--- src/rtl/tiled_frag_iterator.sv ---
// Fragment iterator: walks an inclusive bounding box in raster order, or in aligned
// square-tile order when built with TILED_FRAG_ITER_TILE_EN (mode input selects).
module tiled_frag_iterator #(
    parameter int COORD_W   = 10,
    parameter int TILE_LOG2 = 2
) (
    input  logic               clk,
    input  logic               rst,
    input  logic               nd,
    output logic               us_rfd,
    input  logic [COORD_W-1:0] min_x,
    input  logic [COORD_W-1:0] max_x,
    input  logic [COORD_W-1:0] min_y,
    input  logic [COORD_W-1:0] max_y,
    input  logic               mode,
    input  logic               ds_rfd,
    output logic               rdy,
    output logic [COORD_W-1:0] x,
    output logic [COORD_W-1:0] y,
    output logic               last
);

    typedef enum logic {IDLE, ITER} state_t;

    localparam logic [COORD_W-1:0] ONE = 1;

    state_t             state_reg, state_next;
    logic [COORD_W-1:0] x_reg, y_reg;
    logic [COORD_W-1:0] min_x_reg, max_x_reg, min_y_reg, max_y_reg;
    logic [COORD_W-1:0] x_step, y_step;
    logic               box_ok, accept, advance, at_last;

    assign box_ok  = (min_x <= max_x) && (min_y <= max_y);
    assign accept  = nd && us_rfd;
    assign advance = rdy && ds_rfd;
    // (max_x, max_y) is the final pixel in both orders, so one test serves both
    assign at_last = (x_reg == max_x_reg) && (y_reg == max_y_reg);

    always_ff @(posedge clk) begin
        if (rst) begin
            state_reg <= IDLE;
        end else begin
            state_reg <= state_next;
        end
    end

    always_comb begin
        state_next = state_reg;
        case (state_reg)
            IDLE:    if (accept && box_ok) state_next = ITER;
            ITER:    if (advance && at_last) state_next = IDLE;
            default: state_next = IDLE;
        endcase
    end

    always_comb begin
        us_rfd = (state_reg == IDLE) && !rst;
        rdy    = (state_reg == ITER);
        last   = (state_reg == ITER) && at_last;
        x      = x_reg;
        y      = y_reg;
    end

`ifdef TILED_FRAG_ITER_TILE_EN
    localparam logic [COORD_W-1:0] TILE_SIZE = ONE << TILE_LOG2;
    localparam logic [COORD_W-1:0] TILE_MASK = ~(TILE_SIZE - ONE);
    localparam logic [COORD_W:0]   TILE_SPAN = {1'b0, TILE_SIZE - ONE};

    logic               mode_reg;
    logic [COORD_W-1:0] tx_reg, ty_reg, tx_step, ty_step;
    logic [COORD_W:0]   x_end_wide, y_end_wide;
    logic [COORD_W-1:0] x_end, y_end, x_start, y_start;

    // Tile end is formed one bit wider so a tile at the top of the range cannot wrap
    assign x_end_wide = {1'b0, tx_reg} + TILE_SPAN;
    assign y_end_wide = {1'b0, ty_reg} + TILE_SPAN;
    assign x_end   = (x_end_wide > {1'b0, max_x_reg}) ? max_x_reg : x_end_wide[COORD_W-1:0];
    assign y_end   = (y_end_wide > {1'b0, max_y_reg}) ? max_y_reg : y_end_wide[COORD_W-1:0];
    assign x_start = (tx_reg > min_x_reg) ? tx_reg : min_x_reg;
    assign y_start = (ty_reg > min_y_reg) ? ty_reg : min_y_reg;

    always_comb begin
        tx_step = tx_reg;
        ty_step = ty_reg;
        if (!mode_reg) begin
            x_step = (x_reg == max_x_reg) ? min_x_reg : x_reg + ONE;
            y_step = (x_reg == max_x_reg) ? y_reg + ONE : y_reg;
        end else if (x_reg != x_end) begin
            x_step = x_reg + ONE;
            y_step = y_reg;
        end else if (y_reg != y_end) begin
            x_step = x_start;
            y_step = y_reg + ONE;
        end else if (x_end == max_x_reg) begin
            // Right edge of the box: wrap to the first tile of the next tile row
            tx_step = min_x_reg & TILE_MASK;
            ty_step = ty_reg + TILE_SIZE;
            x_step  = min_x_reg;
            y_step  = ty_reg + TILE_SIZE;
        end else begin
            tx_step = tx_reg + TILE_SIZE;
            x_step  = tx_reg + TILE_SIZE;
            y_step  = y_start;
        end
    end
`else
    logic unused_cfg;
    assign unused_cfg = mode ^ (TILE_LOG2 > 0);

    always_comb begin
        x_step = (x_reg == max_x_reg) ? min_x_reg : x_reg + ONE;
        y_step = (x_reg == max_x_reg) ? y_reg + ONE : y_reg;
    end
`endif

    // Registers hold on the final handshake so nothing steps past the box bounds
    always_ff @(posedge clk) begin
        if (rst) begin
            x_reg     <= '0;
            y_reg     <= '0;
            min_x_reg <= '0;
            max_x_reg <= '0;
            min_y_reg <= '0;
            max_y_reg <= '0;
`ifdef TILED_FRAG_ITER_TILE_EN
            mode_reg  <= 1'b0;
            tx_reg    <= '0;
            ty_reg    <= '0;
`endif
        end else if (accept && box_ok) begin
            x_reg     <= min_x;
            y_reg     <= min_y;
            min_x_reg <= min_x;
            max_x_reg <= max_x;
            min_y_reg <= min_y;
            max_y_reg <= max_y;
`ifdef TILED_FRAG_ITER_TILE_EN
            mode_reg  <= mode;
            tx_reg    <= min_x & TILE_MASK;
            ty_reg    <= min_y & TILE_MASK;
`endif
        end else if (advance && !at_last) begin
            x_reg     <= x_step;
            y_reg     <= y_step;
`ifdef TILED_FRAG_ITER_TILE_EN
            tx_reg    <= tx_step;
            ty_reg    <= ty_step;
`endif
        end
    end

endmodule

--- config.mk ---
export PLATFORM = asap7
export DESIGN_NAME = tiled_frag_iterator
export DESIGN_NICKNAME = d
export VERILOG_FILES = /design/src/rtl/tiled_frag_iterator.sv
export SDC_FILE = /design/constraint.sdc
export NUM_CORES = 1
export LEC_CHECK = 0
export BUFFER_PORTS_ARGS = -buffer_cell BUFx4_ASAP7_75t_R
export CAP_MARGIN = 25
export CORE_AREA = 1 1 11.7 11.9
export CORNER = BC
export CTS_CLUSTER_SIZE = 14
export DETAILED_ROUTE_END_ITERATION = 10
export DIE_AREA = 0 0 12.7 12.9
export GPL_TIMING_DRIVEN = 0
export PLACE_DENSITY = 0.66
export SLEW_MARGIN = 0
export SYNTH_ARGS = -nofsm -noshare
export SYNTH_HDL_FRONTEND = slang
export SYNTH_SLANG_ARGS = --single-unit
--- constraint.sdc ---
# times in ps, capacitances in fF
create_clock -name clk -period 231 [get_ports clk]
set_input_delay 57.75 -clock clk [delete_from_list [all_inputs] [get_ports clk]]
set_output_delay 57.75 -clock clk [all_outputs]
set_load 1 [all_outputs]
---- After elaboration in Yosys (flattened, before gate mapping) ----
Index checks and enable logic that the tools add are counted.
word-level totals
  register bits after elaboration ......... 51
  latch bits .............................. 0
  memory bits (writable) .................. 0
  ROM bits ................................ 0
  bits of input ports ..................... 45
  output and inout port bits .............. 23
  logic and storage cells ................. 36
  memories kept ........................... 0
cells by class
  add/subtract/negate cells ............... 2
  multiply operators ...................... 0
  divide/modulo/power cells ............... 0
  order comparisons ....................... 2
  equal/unequal tests ..................... 2
  shift operators ......................... 0
  multiplexer cells ....................... 9
  bitwise logic cells ..................... 1
  reduce and logical (&&, ||, !) cells .... 14
operator list
  kind                   number
  $mux 10                6
  $add 10x1->10 const B  2
  $eq 10x10->1           2
  $le 10x10->1           2
  $logic_and 1x1->1      9
  $reduce_bool 2->1      2
  $logic_not 1->1        2
  $mux 1                 2
  $pmux 1 s2             1
  $reduce_and 2->1       1
  $not 1->1              1

---- Logic depth before layout (Yosys ltp) ----
Gate-level depths: netlist (run 1).
  depth after elaboration ................. 6
  depth in mapped cells ................... 10
  gate-level depth less buffers ........... 7

---- Least setup slack after synthesis (run 1) ----
OpenSTA, ideal clock, no wires.
  path type ............................... input to register
  start ................................... input port rst
  end ..................................... register y_reg[0] (netlist: y[0])
  arrival ................................. 241.8 ps
  required time ........................... 215.9 ps
  setup slack ............................. -25.8 ps
  cell stages on the path ................. 9
  cell sequence ........................... BUFx2 > INVx1 > BUFx2 > AND3x1 > OA31x2 > AND5x1 > BUFx2 > AND2x2 > OA21x2
on the way
  longest elaborated chain between the ends .. 6
RTL lines
  element                             RTL line  RTL
  start, declared                     8         input logic rst,
  $logic_not 1->1                     57        us_rfd = (state_reg == IDLE) && !rst;
  $logic_and 1x1->1                   57
  $logic_and 1x1->1                   34        assign accept = nd && us_rfd;
  $logic_and 1x1->1                   130       end else if (accept && box_ok) begin
  $reduce_bool 2->1 (no source line)  n/a
  $reduce_and 2->1 (no source line)   n/a
  end signal, assigned                132       y_reg <= min_y;
  end signal, assigned                144       y_reg <= y_step;
  end, declared                       28        logic [COORD_W-1:0] x_reg, y_reg;
Parallel ways exist; a longest one is shown, timed or not.
A chain may end at the register's enable or synchronous reset.

---- Final worst setup path (run 1) ----
  start ................................... register max_y_reg[8]
  end ..................................... output port last
on the way
  longest elaborated chain between the ends .. 3
RTL lines
  element                 RTL line  RTL
  start, declared         29        logic [COORD_W-1:0] min_x_reg, max_x_reg, min_y_reg, max_y_reg;
  start signal, assigned  136       max_y_reg <= max_y;
  $eq 10x10->1            37        assign at_last = (x_reg == max_x_reg) && (y_reg == max_y_reg);
  $logic_and 1x1->1       37
  $logic_and 1x1->1       59        last = (state_reg == ITER) && at_last;
  end, declared           20        output logic last
Every way passes these cells.

==> flow_summary.ini, run 1 <==
[cells_and_area]
areaGrowthSynthToFinish_pct = 31.1
num_antenna_cells = 0
layout_common_cells = BUFx4, NAND2x1, DFFHQNx1
drive_gt1_frac = 0.495
layout_commonest_cell = BUFx4
final_nets = 555
fin_cells = 591

[yosys]
yosysTopAreaCellShare = 0.296
ys_async_sr_fraction = 0
synth-warning-count = 1
ys_ff_latch = 51
syn_inst = 401
syn-cell-area_um2 = 50.3
yosys-top-cells-area = DFFHQNx1, XNOR2x2, OA211x2, NAND2x1, INVx1
synth_flop_cell = DFFHQNx1
ys_seq_area_frac = 0.296
synthDistinctLibCells = 36
syn_avg_cell_area_um2 = 0.125
synth_top_area_cell = DFFHQNx1
syn-num-nets = 446

[critical_path]
critical_path_class = flop to primary output
worstPathMaxFanout = 5
crit_arrival_ps = 203
required_ps = 173
worst_setup_path_start_kind = flop
cp-end-kind = primary output

[grt]
grt_max_degree = 15
grt_usage = 0.0974
grt_pass1_vias = 3950
overflow = 0
grt_pass1_wl_mm = 2.02

[pwr]
power.share.combinational = 0.388
pwr-share-seq = 0.400
switching_share = 0.306
internal_power_w = 0.000666
irDropWorstVdd_v = 0.00651
cellPowerDensity_nw_per_um2 = 14500
power.leakage_nw = 49.2
p_sw_w = 0.000293
pwr-share-clk = 0.212

[sta]
post-route-min-period_ps = 261
clock.fmax_mhz = 3840
whs_ps = 34.0
setup_ws_ps = -29.5
period_share = 1.13
slew_headroom = 0.840
rsz0062_at_grt = true
setup_viol = 12
hold_viol = 0
skew_ps = 3.40
slew_viol_final = 0
worst_pin_slew_ps = 51.3
setup_tns_ps = -158

[floorplan]
rows = 40
die_area_um2 = 164
core-area_um2 = 115
initial_core_util = 0.438
dieHeight_um = 12.9
die_w_um = 12.7
ios = 68

[placed_design]
dpl.cell_count = 546
portBuffers = 65
hpwlAfterDp_um = 949
gp_congestion = 0.551

[routing]
drt_iter0_markers = 103
route.m3.wl_um = 679
avgRoutedWirePerCell_um = 2.25
num_vias = 4126
wl_m4_um = 91
viasPerCell = 6.98
drtAntennaViolNets = 0
drcViolationCount = 0
m2Wirelength_um = 522
routed_wl_mm = 1.33
first_pass_iters = 3

[clock_network]
htree_levels = 2
cts_made_buffers = 5
cts_root_buf = BUFx4
ctsLongestPathBuffers = 2
clk_pin_slew_worst_paths_ps = 20
cts_hold_buf = 0
cts_tree = done
clock-sinks = 51
clkLatencyLatePin_ps = 44

[hold_path]
hp-class = input pin to flop

[run_status]
status = finished, violations left
violations = setup timing

[job]
drv_cap = 0
-- worst max-delay path, cell delays in order, from the launching register on --
cell and delay [ps]:
DFFHQNx1 46, XNOR2x2 24, AND4x1 21, AND4x2 33, AND3x1 21, BUFx4f 13
-- metal layers --
layer  global-route usage  up-vias  share of wire
M2                  0.217     2268           0.39
M4                 0.0228       40          0.068
M5                 0.0179        0          0.027
M3                  0.212      217           0.51
M6                      0        0              0
M1                      -     1601              -
M7                      0        -              0
-- path summary, 6_finish.rpt --
check / start / to / slack (ps) / cells after the start
worst max-delay path: max_y_reg[8] / last / -30 / 5
worst min-delay path: max_y[8] / max_y_reg[8] / 34 / 2
worst max register to register: x[0] / y[5] / -17 / 11
worst min register to register: min_x_reg[9] / x[9] / 52 / 2
-- cell type report --
cell class                 instances  area [um^2]
sequential                        51         14.9
inverter                          46         2.01
fill                             623         48.9
timing repair buffer             104         10.5
multi-input combinational        280         32.0
tap                               80         2.33
clock buffer                       8        0.889
buffer                            22         3.22
-- logic make-up after synthesis --
logic type	share of synthesized area
XOR/XNOR	0.116
AO/OA/AOI/OAI	0.262
buffers and inverters	0.0782
AND/OR/NAND/NOR	0.248
flip-flops	0.296
-- timing repair --
| action | in CTS | in global routing |
|---|---|---|
| pin swaps | 10 | 20 |
| resized for setup | 17 | 34 |
| setup buffers | 23 | 10 |
| setup endpoints to repair | 19 | 35 |
| gates cloned | 1 | 5 |
-- power groups by stage --
stage / logic (W) / registers, W / clock network [W]
final: 0.000372 / 0.000384 / 0.000203
after global routing: 0.000386 / 0.000386 / 0.000211
after CTS: 0.000344 / 0.000384 / 0.000202
after global placement: 0.000309 / 0.000401 / 0
after floorplan: 0.000229 / 0.000398 / 0
after detailed placement: 0.000310 / 0.000401 / 0
-- cell usage after synthesis (5+ instances only) --
cell       n
AND2x2    14
AND3x1    14
AND4x1    10
AO21x1    11
AO221x1    8
AO22x1     5
AOI21x1    8
BUFx2     16
BUFx3      7
DFFHQNx1  51
INVx1     46
NAND2x1   50
NOR2x1    19
OA211x2   38
OA21x2    12
OAI21x1    6
OR2x2      7
OR3x1     13
XNOR2x2   32
-- metrics by stage --
step | util | cell area [um^2] | setup WS (ps) | power (W)
6_report | 0.574 | 65.9 | -29.5 | 0.000959
5_1_grt | 0.574 | 65.9 | -34.6 | 0.000982
4_1_cts | 0.552 | 63.4 | -31.1 | 0.000929
3_5_place_dp | 0.522 | 60.0 | -52.5 | 0.000712
3_3_place_gp | 0.522 | 60.0 | -51.6 | 0.000710
2_1_floorplan | - | 51.0 | -17.1 | 0.000627
(Power assumes the default switching activity.)
==> inputs of run 2 (changes only) <==
--- a/config.mk
+++ b/config.mk
@@ -7,13 +7,13 @@
 export LEC_CHECK = 0
 export BUFFER_PORTS_ARGS = -buffer_cell BUFx4_ASAP7_75t_R
 export CAP_MARGIN = 25
-export CORE_AREA = 1 1 11.7 11.9
+export CORE_AREA = 1 1 10.1 12.1
 export CORNER = BC
 export CTS_CLUSTER_SIZE = 14
 export DETAILED_ROUTE_END_ITERATION = 10
-export DIE_AREA = 0 0 12.7 12.9
+export DIE_AREA = 0 0 11.1 13.1
 export GPL_TIMING_DRIVEN = 0
-export PLACE_DENSITY = 0.66
+export PLACE_DENSITY = 0.75
 export SLEW_MARGIN = 0
 export SYNTH_ARGS = -nofsm -noshare
 export SYNTH_HDL_FRONTEND = slang
==> flow_summary.ini, run 2 (same netlist as run 1, synthesis figures left out) <==
[grt]
grt_usage = 0.105
grt_pass1_vias = 3863
overflow = 0
grt_pass1_wl_mm = 1.89
grt_max_degree = 16

[clock_network]
cts_tree = done
htree_levels = 2
cts_made_buffers = 5
clk_pin_slew_worst_paths_ps = 23
cts_hold_buf = 0
clock-sinks = 51
ctsLongestPathBuffers = 2
clkLatencyLatePin_ps = 45
cts_root_buf = BUFx4

[cells_and_area]
utilization = 0.663
areaGrowthSynthToFinish_pct = 29.0
design_area_um2 = 64.9
layout_common_cells = BUFx4, NAND2x1, INVx1, DFFHQNx1, OA211x2
layout_commonest_cell = BUFx4
fillers = 554
final_nets = 548
drive_gt1_frac = 0.492
num_antenna_cells = 0

[routing]
wl_m4_um = 104
drcViolationCount = 0
route.m3.wl_um = 660
drtAntennaViolNets = 0
m2Wirelength_um = 429
drt_iter0_markers = 94
viasPerCell = 7.03
avgRoutedWirePerCell_um = 2.13
num_vias = 4105
routed_wl_mm = 1.25
first_pass_iters = 4

[sta]
hold_viol = 0
rsz0062_at_grt = true
post-route-min-period_ps = 259
slew_viol_final = 0
period_share = 1.12
worst_pin_slew_ps = 48.0
clock.fmax_mhz = 3860
whs_ps = 33.5
setup_tns_ps = -193
slew_headroom = 0.850
setup_ws_ps = -28.0
setup_viol = 11
skew_ps = 4.12

[placed_design]
portBuffers = 65
place_ws_ps = -49.4
hpwlAfterDp_um = 933
gp_congestion = 0.600
placed_cell_area_um2 = 60.0

[run_status]
status = finished, violations left
violations = setup timing

[critical_path]
critical_path_class = flop to primary output
r2r_cells = 11
crit_arrival_ps = 201
cp-end-kind = primary output
rr_startpoint = x[0]
cp-endpoint = last
worst_setup_path_start_kind = flop
critPathLaunch = x[0]
required_ps = 173
r2r-end = y[2]
r2r_slack_ps = -25
worstPathMaxFanout = 4

[pwr]
irDropWorstVdd_v = 0.00645
power.leakage_nw = 47.0
cellPowerDensity_nw_per_um2 = 15700

[floorplan]
dieHeight_um = 13.1
die_w_um = 11.1
ios = 68
die_area_um2 = 145
rows = 40
core-area_um2 = 98.0
initial_core_util = 0.514

[job]
drv_cap = 0

[hold_path]
hp-class = input pin to flop
[run 2: worst min path at each step]
stage                       startpoint  endpoint  slack (ps)  cells past startpoint
after global routing          min_x[8]      x[8]          34                      2
after global placement    min_x_reg[9]      x[9]          52                      2
after CTS                     min_x[8]      x[8]          34                      2
after floorplan           min_x_reg[9]      x[9]          51                      2
final                         min_y[2]      y[2]          33                      3
after detailed placement  min_x_reg[9]      x[9]          52                      2
[run 2: per-stage QoR]
step           power [W]  instances
2_1_floorplan   0.000627        401
3_3_place_gp    0.000708        546
3_5_place_dp    0.000709        546
4_1_cts         0.000987        575
5_1_grt          0.00104        584
6_report         0.00102        584
[run 2: worst max-delay path, stage by stage (launching register included)]
cell and delay (ps):
DFFHQNx1 48, XNOR2x2 24, AND4x1 26, AND3x4 24, AND3x1 20, BUFx4f 13
[run 2: timing repair]
item,CTS,global route
endpoints found under the setup margin,18,29
cloned,2,1
hold endpoints to repair,0,0
gates resized for setup,22,9
pin swaps,9,10
setup buffers,19,12
[run 2: area by class of cell]
type | instances | area, um^2 | area share
timing repair buffer | 97 | 9.72 | 0.150
inverter | 46 | 2.01 | 0.0310
tap | 80 | 2.33 | 0.0359
multi-input combinational | 280 | 31.9 | 0.492
buffer | 22 | 2.70 | 0.0416
sequential | 51 | 14.9 | 0.230
clock buffer | 8 | 1.25 | 0.0193
[run 2: metal layers]
metal / global-route usage / part of all wire / up-vias
M1: - / - / 1587
M6: 0 / 0 / 0
M4: 0.0266 / 0.083 / 42
M2: 0.206 / 0.34 / 2233
M5: 0.0319 / 0.042 / 0
M3: 0.241 / 0.53 / 243
M7: 0 / 0 / -
[run 2: power breakdown]
group | internal (W) | switching (W)
clock network | 0.000144 | 0.000114
registers | 0.000365 | 0.0000192
logic | 0.000212 | 0.000163
==> inputs of run 3 (changes only) <==
--- a/config.mk
+++ b/config.mk
@@ -5,13 +5,14 @@
 export SDC_FILE = /design/constraint.sdc
 export NUM_CORES = 1
 export LEC_CHECK = 0
+export ABC_AREA = 1
 export BUFFER_PORTS_ARGS = -buffer_cell BUFx4_ASAP7_75t_R
 export CAP_MARGIN = 25
-export CORE_AREA = 1 1 10.1 12.1
+export CORE_AREA = 1 1 10.9 13.1
 export CORNER = BC
 export CTS_CLUSTER_SIZE = 14
 export DETAILED_ROUTE_END_ITERATION = 10
-export DIE_AREA = 0 0 11.1 13.1
+export DIE_AREA = 0 0 11.9 14.1
 export GPL_TIMING_DRIVEN = 0
 export PLACE_DENSITY = 0.75
 export SLEW_MARGIN = 0
==> flow_summary.ini, run 3 <==
[run_status]
status = finished, violations left
violations = setup timing

[pwr]
pwr-share-seq = 0.362
p_sw_w = 0.000368
switching_share = 0.349
p_total_w = 0.00105
cellPowerDensity_nw_per_um2 = 14100
pwr-share-clk = 0.179
power.leakage_nw = 51.7
irDropWorstVdd_v = 0.00493
power.share.combinational = 0.459
internal_power_w = 0.000685

[critical_path]
worstPathMaxFanout = 2
required_ps = 173
path_cells = XNOR2x2 > NAND2x1 > NOR2x1 > NAND3x2 > NOR2x2 > BUFx6f > AND3x1 > BUFx4f
worst_setup_path_start_kind = flop
crit_arrival_ps = 207
cp-end-kind = primary output
r2r_slack_ps = -7
crit_path_top_delay_cell = DFFHQNx2
critical_path_class = flop to primary output
slowest_delay_ps = 46

[sta]
clock.fmax_mhz = 3780
setup_ws_ps = -33.5
setup_viol = 11
rsz0062_at_grt = true
post-route-min-period_ps = 265
hold_viol = 0
slew_headroom = 0.828
worst_pin_slew_ps = 55.2
period_share = 1.15
skew_ps = 3.03
slew_viol_final = 0

[clock_network]
ctsLongestPathBuffers = 2
cts_made_buffers = 5
htree_levels = 2
clock-sinks = 51
cts_root_buf = BUFx4
cts_tree = done
clk_pin_slew_worst_paths_ps = 22
clkLatencyLatePin_ps = 45

[cells_and_area]
final_nets = 634
layout_common_cells = BUFx4, AOI21x1, INVx1
drive_gt1_frac = 0.393
num_antenna_cells = 0
layout_commonest_cell = BUFx4
areaGrowthSynthToFinish_pct = 22.9

[placed_design]
gp_congestion = 0.555
place_ws_ps = -49.5
portBuffers = 62
hpwlAfterDp_um = 995

[floorplan]
die_w_um = 11.9
dieHeight_um = 14.1
rows = 44
core-area_um2 = 117
ios = 68
die_area_um2 = 168
initial_core_util = 0.520

[routing]
first_pass_iters = 4
drtAntennaViolNets = 0
drcViolationCount = 0
viasPerCell = 6.37
num_vias = 4322
avgRoutedWirePerCell_um = 1.83
drt_iter0_markers = 57
routed_wl_mm = 1.24

[yosys]
syn-cell-area_um2 = 60.8
synth_flop_cell = DFFHQNx1
ys_async_sr_fraction = 0
syn_inst = 489
yosysTopAreaCellShare = 0.245
synth-warning-count = 1
synth_top_area_cell = DFFHQNx1
ys_ff_latch = 51
syn-num-nets = 534
yosys-top-cells-area = DFFHQNx1, AOI21x1, NAND2x1, XOR2x2, NOR2x1
syn_avg_cell_area_um2 = 0.124
synth_common_cells = AOI21x1, INVx1, NAND2x1
ys_seq_area_frac = 0.245
synthDistinctLibCells = 31

[grt]
grt_usage = 0.0932
overflow = 0
grt_max_degree = 15
grt_pass1_wl_mm = 1.98
grt_pass1_vias = 4228

[hold_path]
hp-class = input pin to flop

[job]
drv_cap = 0
run 3: cell types whose count changed in the layout (fill, tap and decap cells not counted), sizes merged, moves of 19 or more:
| cell | before | now |
|---|---|---|
| AO21 | 11 | 34 |
| AOI21 | 8 | 62 |
| NOR2 | 19 | 49 |
| OA211 | 38 | 0 |
| OAI21 | 6 | 25 |
| XOR2 | 0 | 31 |
run 3: final timing paths:
kind,cells after the start,endpoint,from
setup / recovery,8,last,x[5]
setup reg to reg,13,y[2],x[5]
hold / removal,3,y[5],min_y[5]
hold reg to reg,1,max_y_reg[3],max_y_reg[3]
run 3: per-stage QoR:
step | area (um^2) | cells | setup TNS, ps | hold WS, ps | utilization
finish | 74.7 | 678 | -86.8 | 27.4 | 0.640
global route | 74.7 | 678 | -174 | 26.6 | 0.640
CTS | 72.9 | 664 | -124 | 27.1 | 0.624
detailed placement | 70.3 | 639 | -2314 | 37.5 | 0.602
global placement | 70.3 | 639 | -2247 | 37.2 | 0.602
floorplan | 61.4 | 489 | -536 | 36.3 | -
run 3: layout make-up:
| class | count | area, um^2 |
|---|---|---|
| Fill cell | 640 | 42.1 |
| Multi-Input combinational cell | 355 | 41.2 |
| Tap cell | 88 | 2.57 |
| Timing Repair Buffer | 93 | 9.52 |
| Inverter | 64 | 2.92 |
| Clock buffer | 8 | 0.816 |
| Sequential cell | 51 | 14.9 |
| Buffer | 19 | 2.78 |
run 3: logic make-up (layout without fill, tap and decap cells):
| kind of cell | after synthesis | after routing | share of synthesized area |
|---|---|---|---|
| simple gates | 156 | 156 | 0.264 |
| compound gates | 145 | 145 | 0.262 |
| buf+inv | 83 | 184 | 0.0859 |
| xor+xnor | 53 | 53 | 0.141 |
| flops | 51 | 51 | 0.245 |
| fa+ha+maj | 1 | 1 | 0.00216 |
run 3: critical path, delay by kind of cell (launching register included):
family | cells | cell delay (ps)
XOR/XNOR | 1 | 27
buffers and inverters | 2 | 27
flip-flops | 1 | 46
AND/OR/NAND/NOR | 5 | 62
run 3: power by group through the flow:
stage               registers, W  logic, W  clock network, W
floorplan               0.000395  0.000326                 0
global placement        0.000397  0.000403                 0
detailed placement      0.000397  0.000407                 0
CTS                     0.000382  0.000432          0.000189
global route            0.000383  0.000501          0.000199
finish                  0.000381  0.000483          0.000189
run 3: metal layers:
metal,up-vias,wire [um],global-route usage
M2,2336,425,0.191
M6,0,0,0
M3,195,691,0.212
M7,-,0,0
M4,38,90,0.0222
M5,0,34,0.0213
M1,1753,-,-
run 3: repair_timing:
item	CTS	global route
setup endpoints to repair	21	47
pin swaps	7	10
hold buffers	0	0
setup buffers	17	14
resized for setup	6	13
cloned	0	1
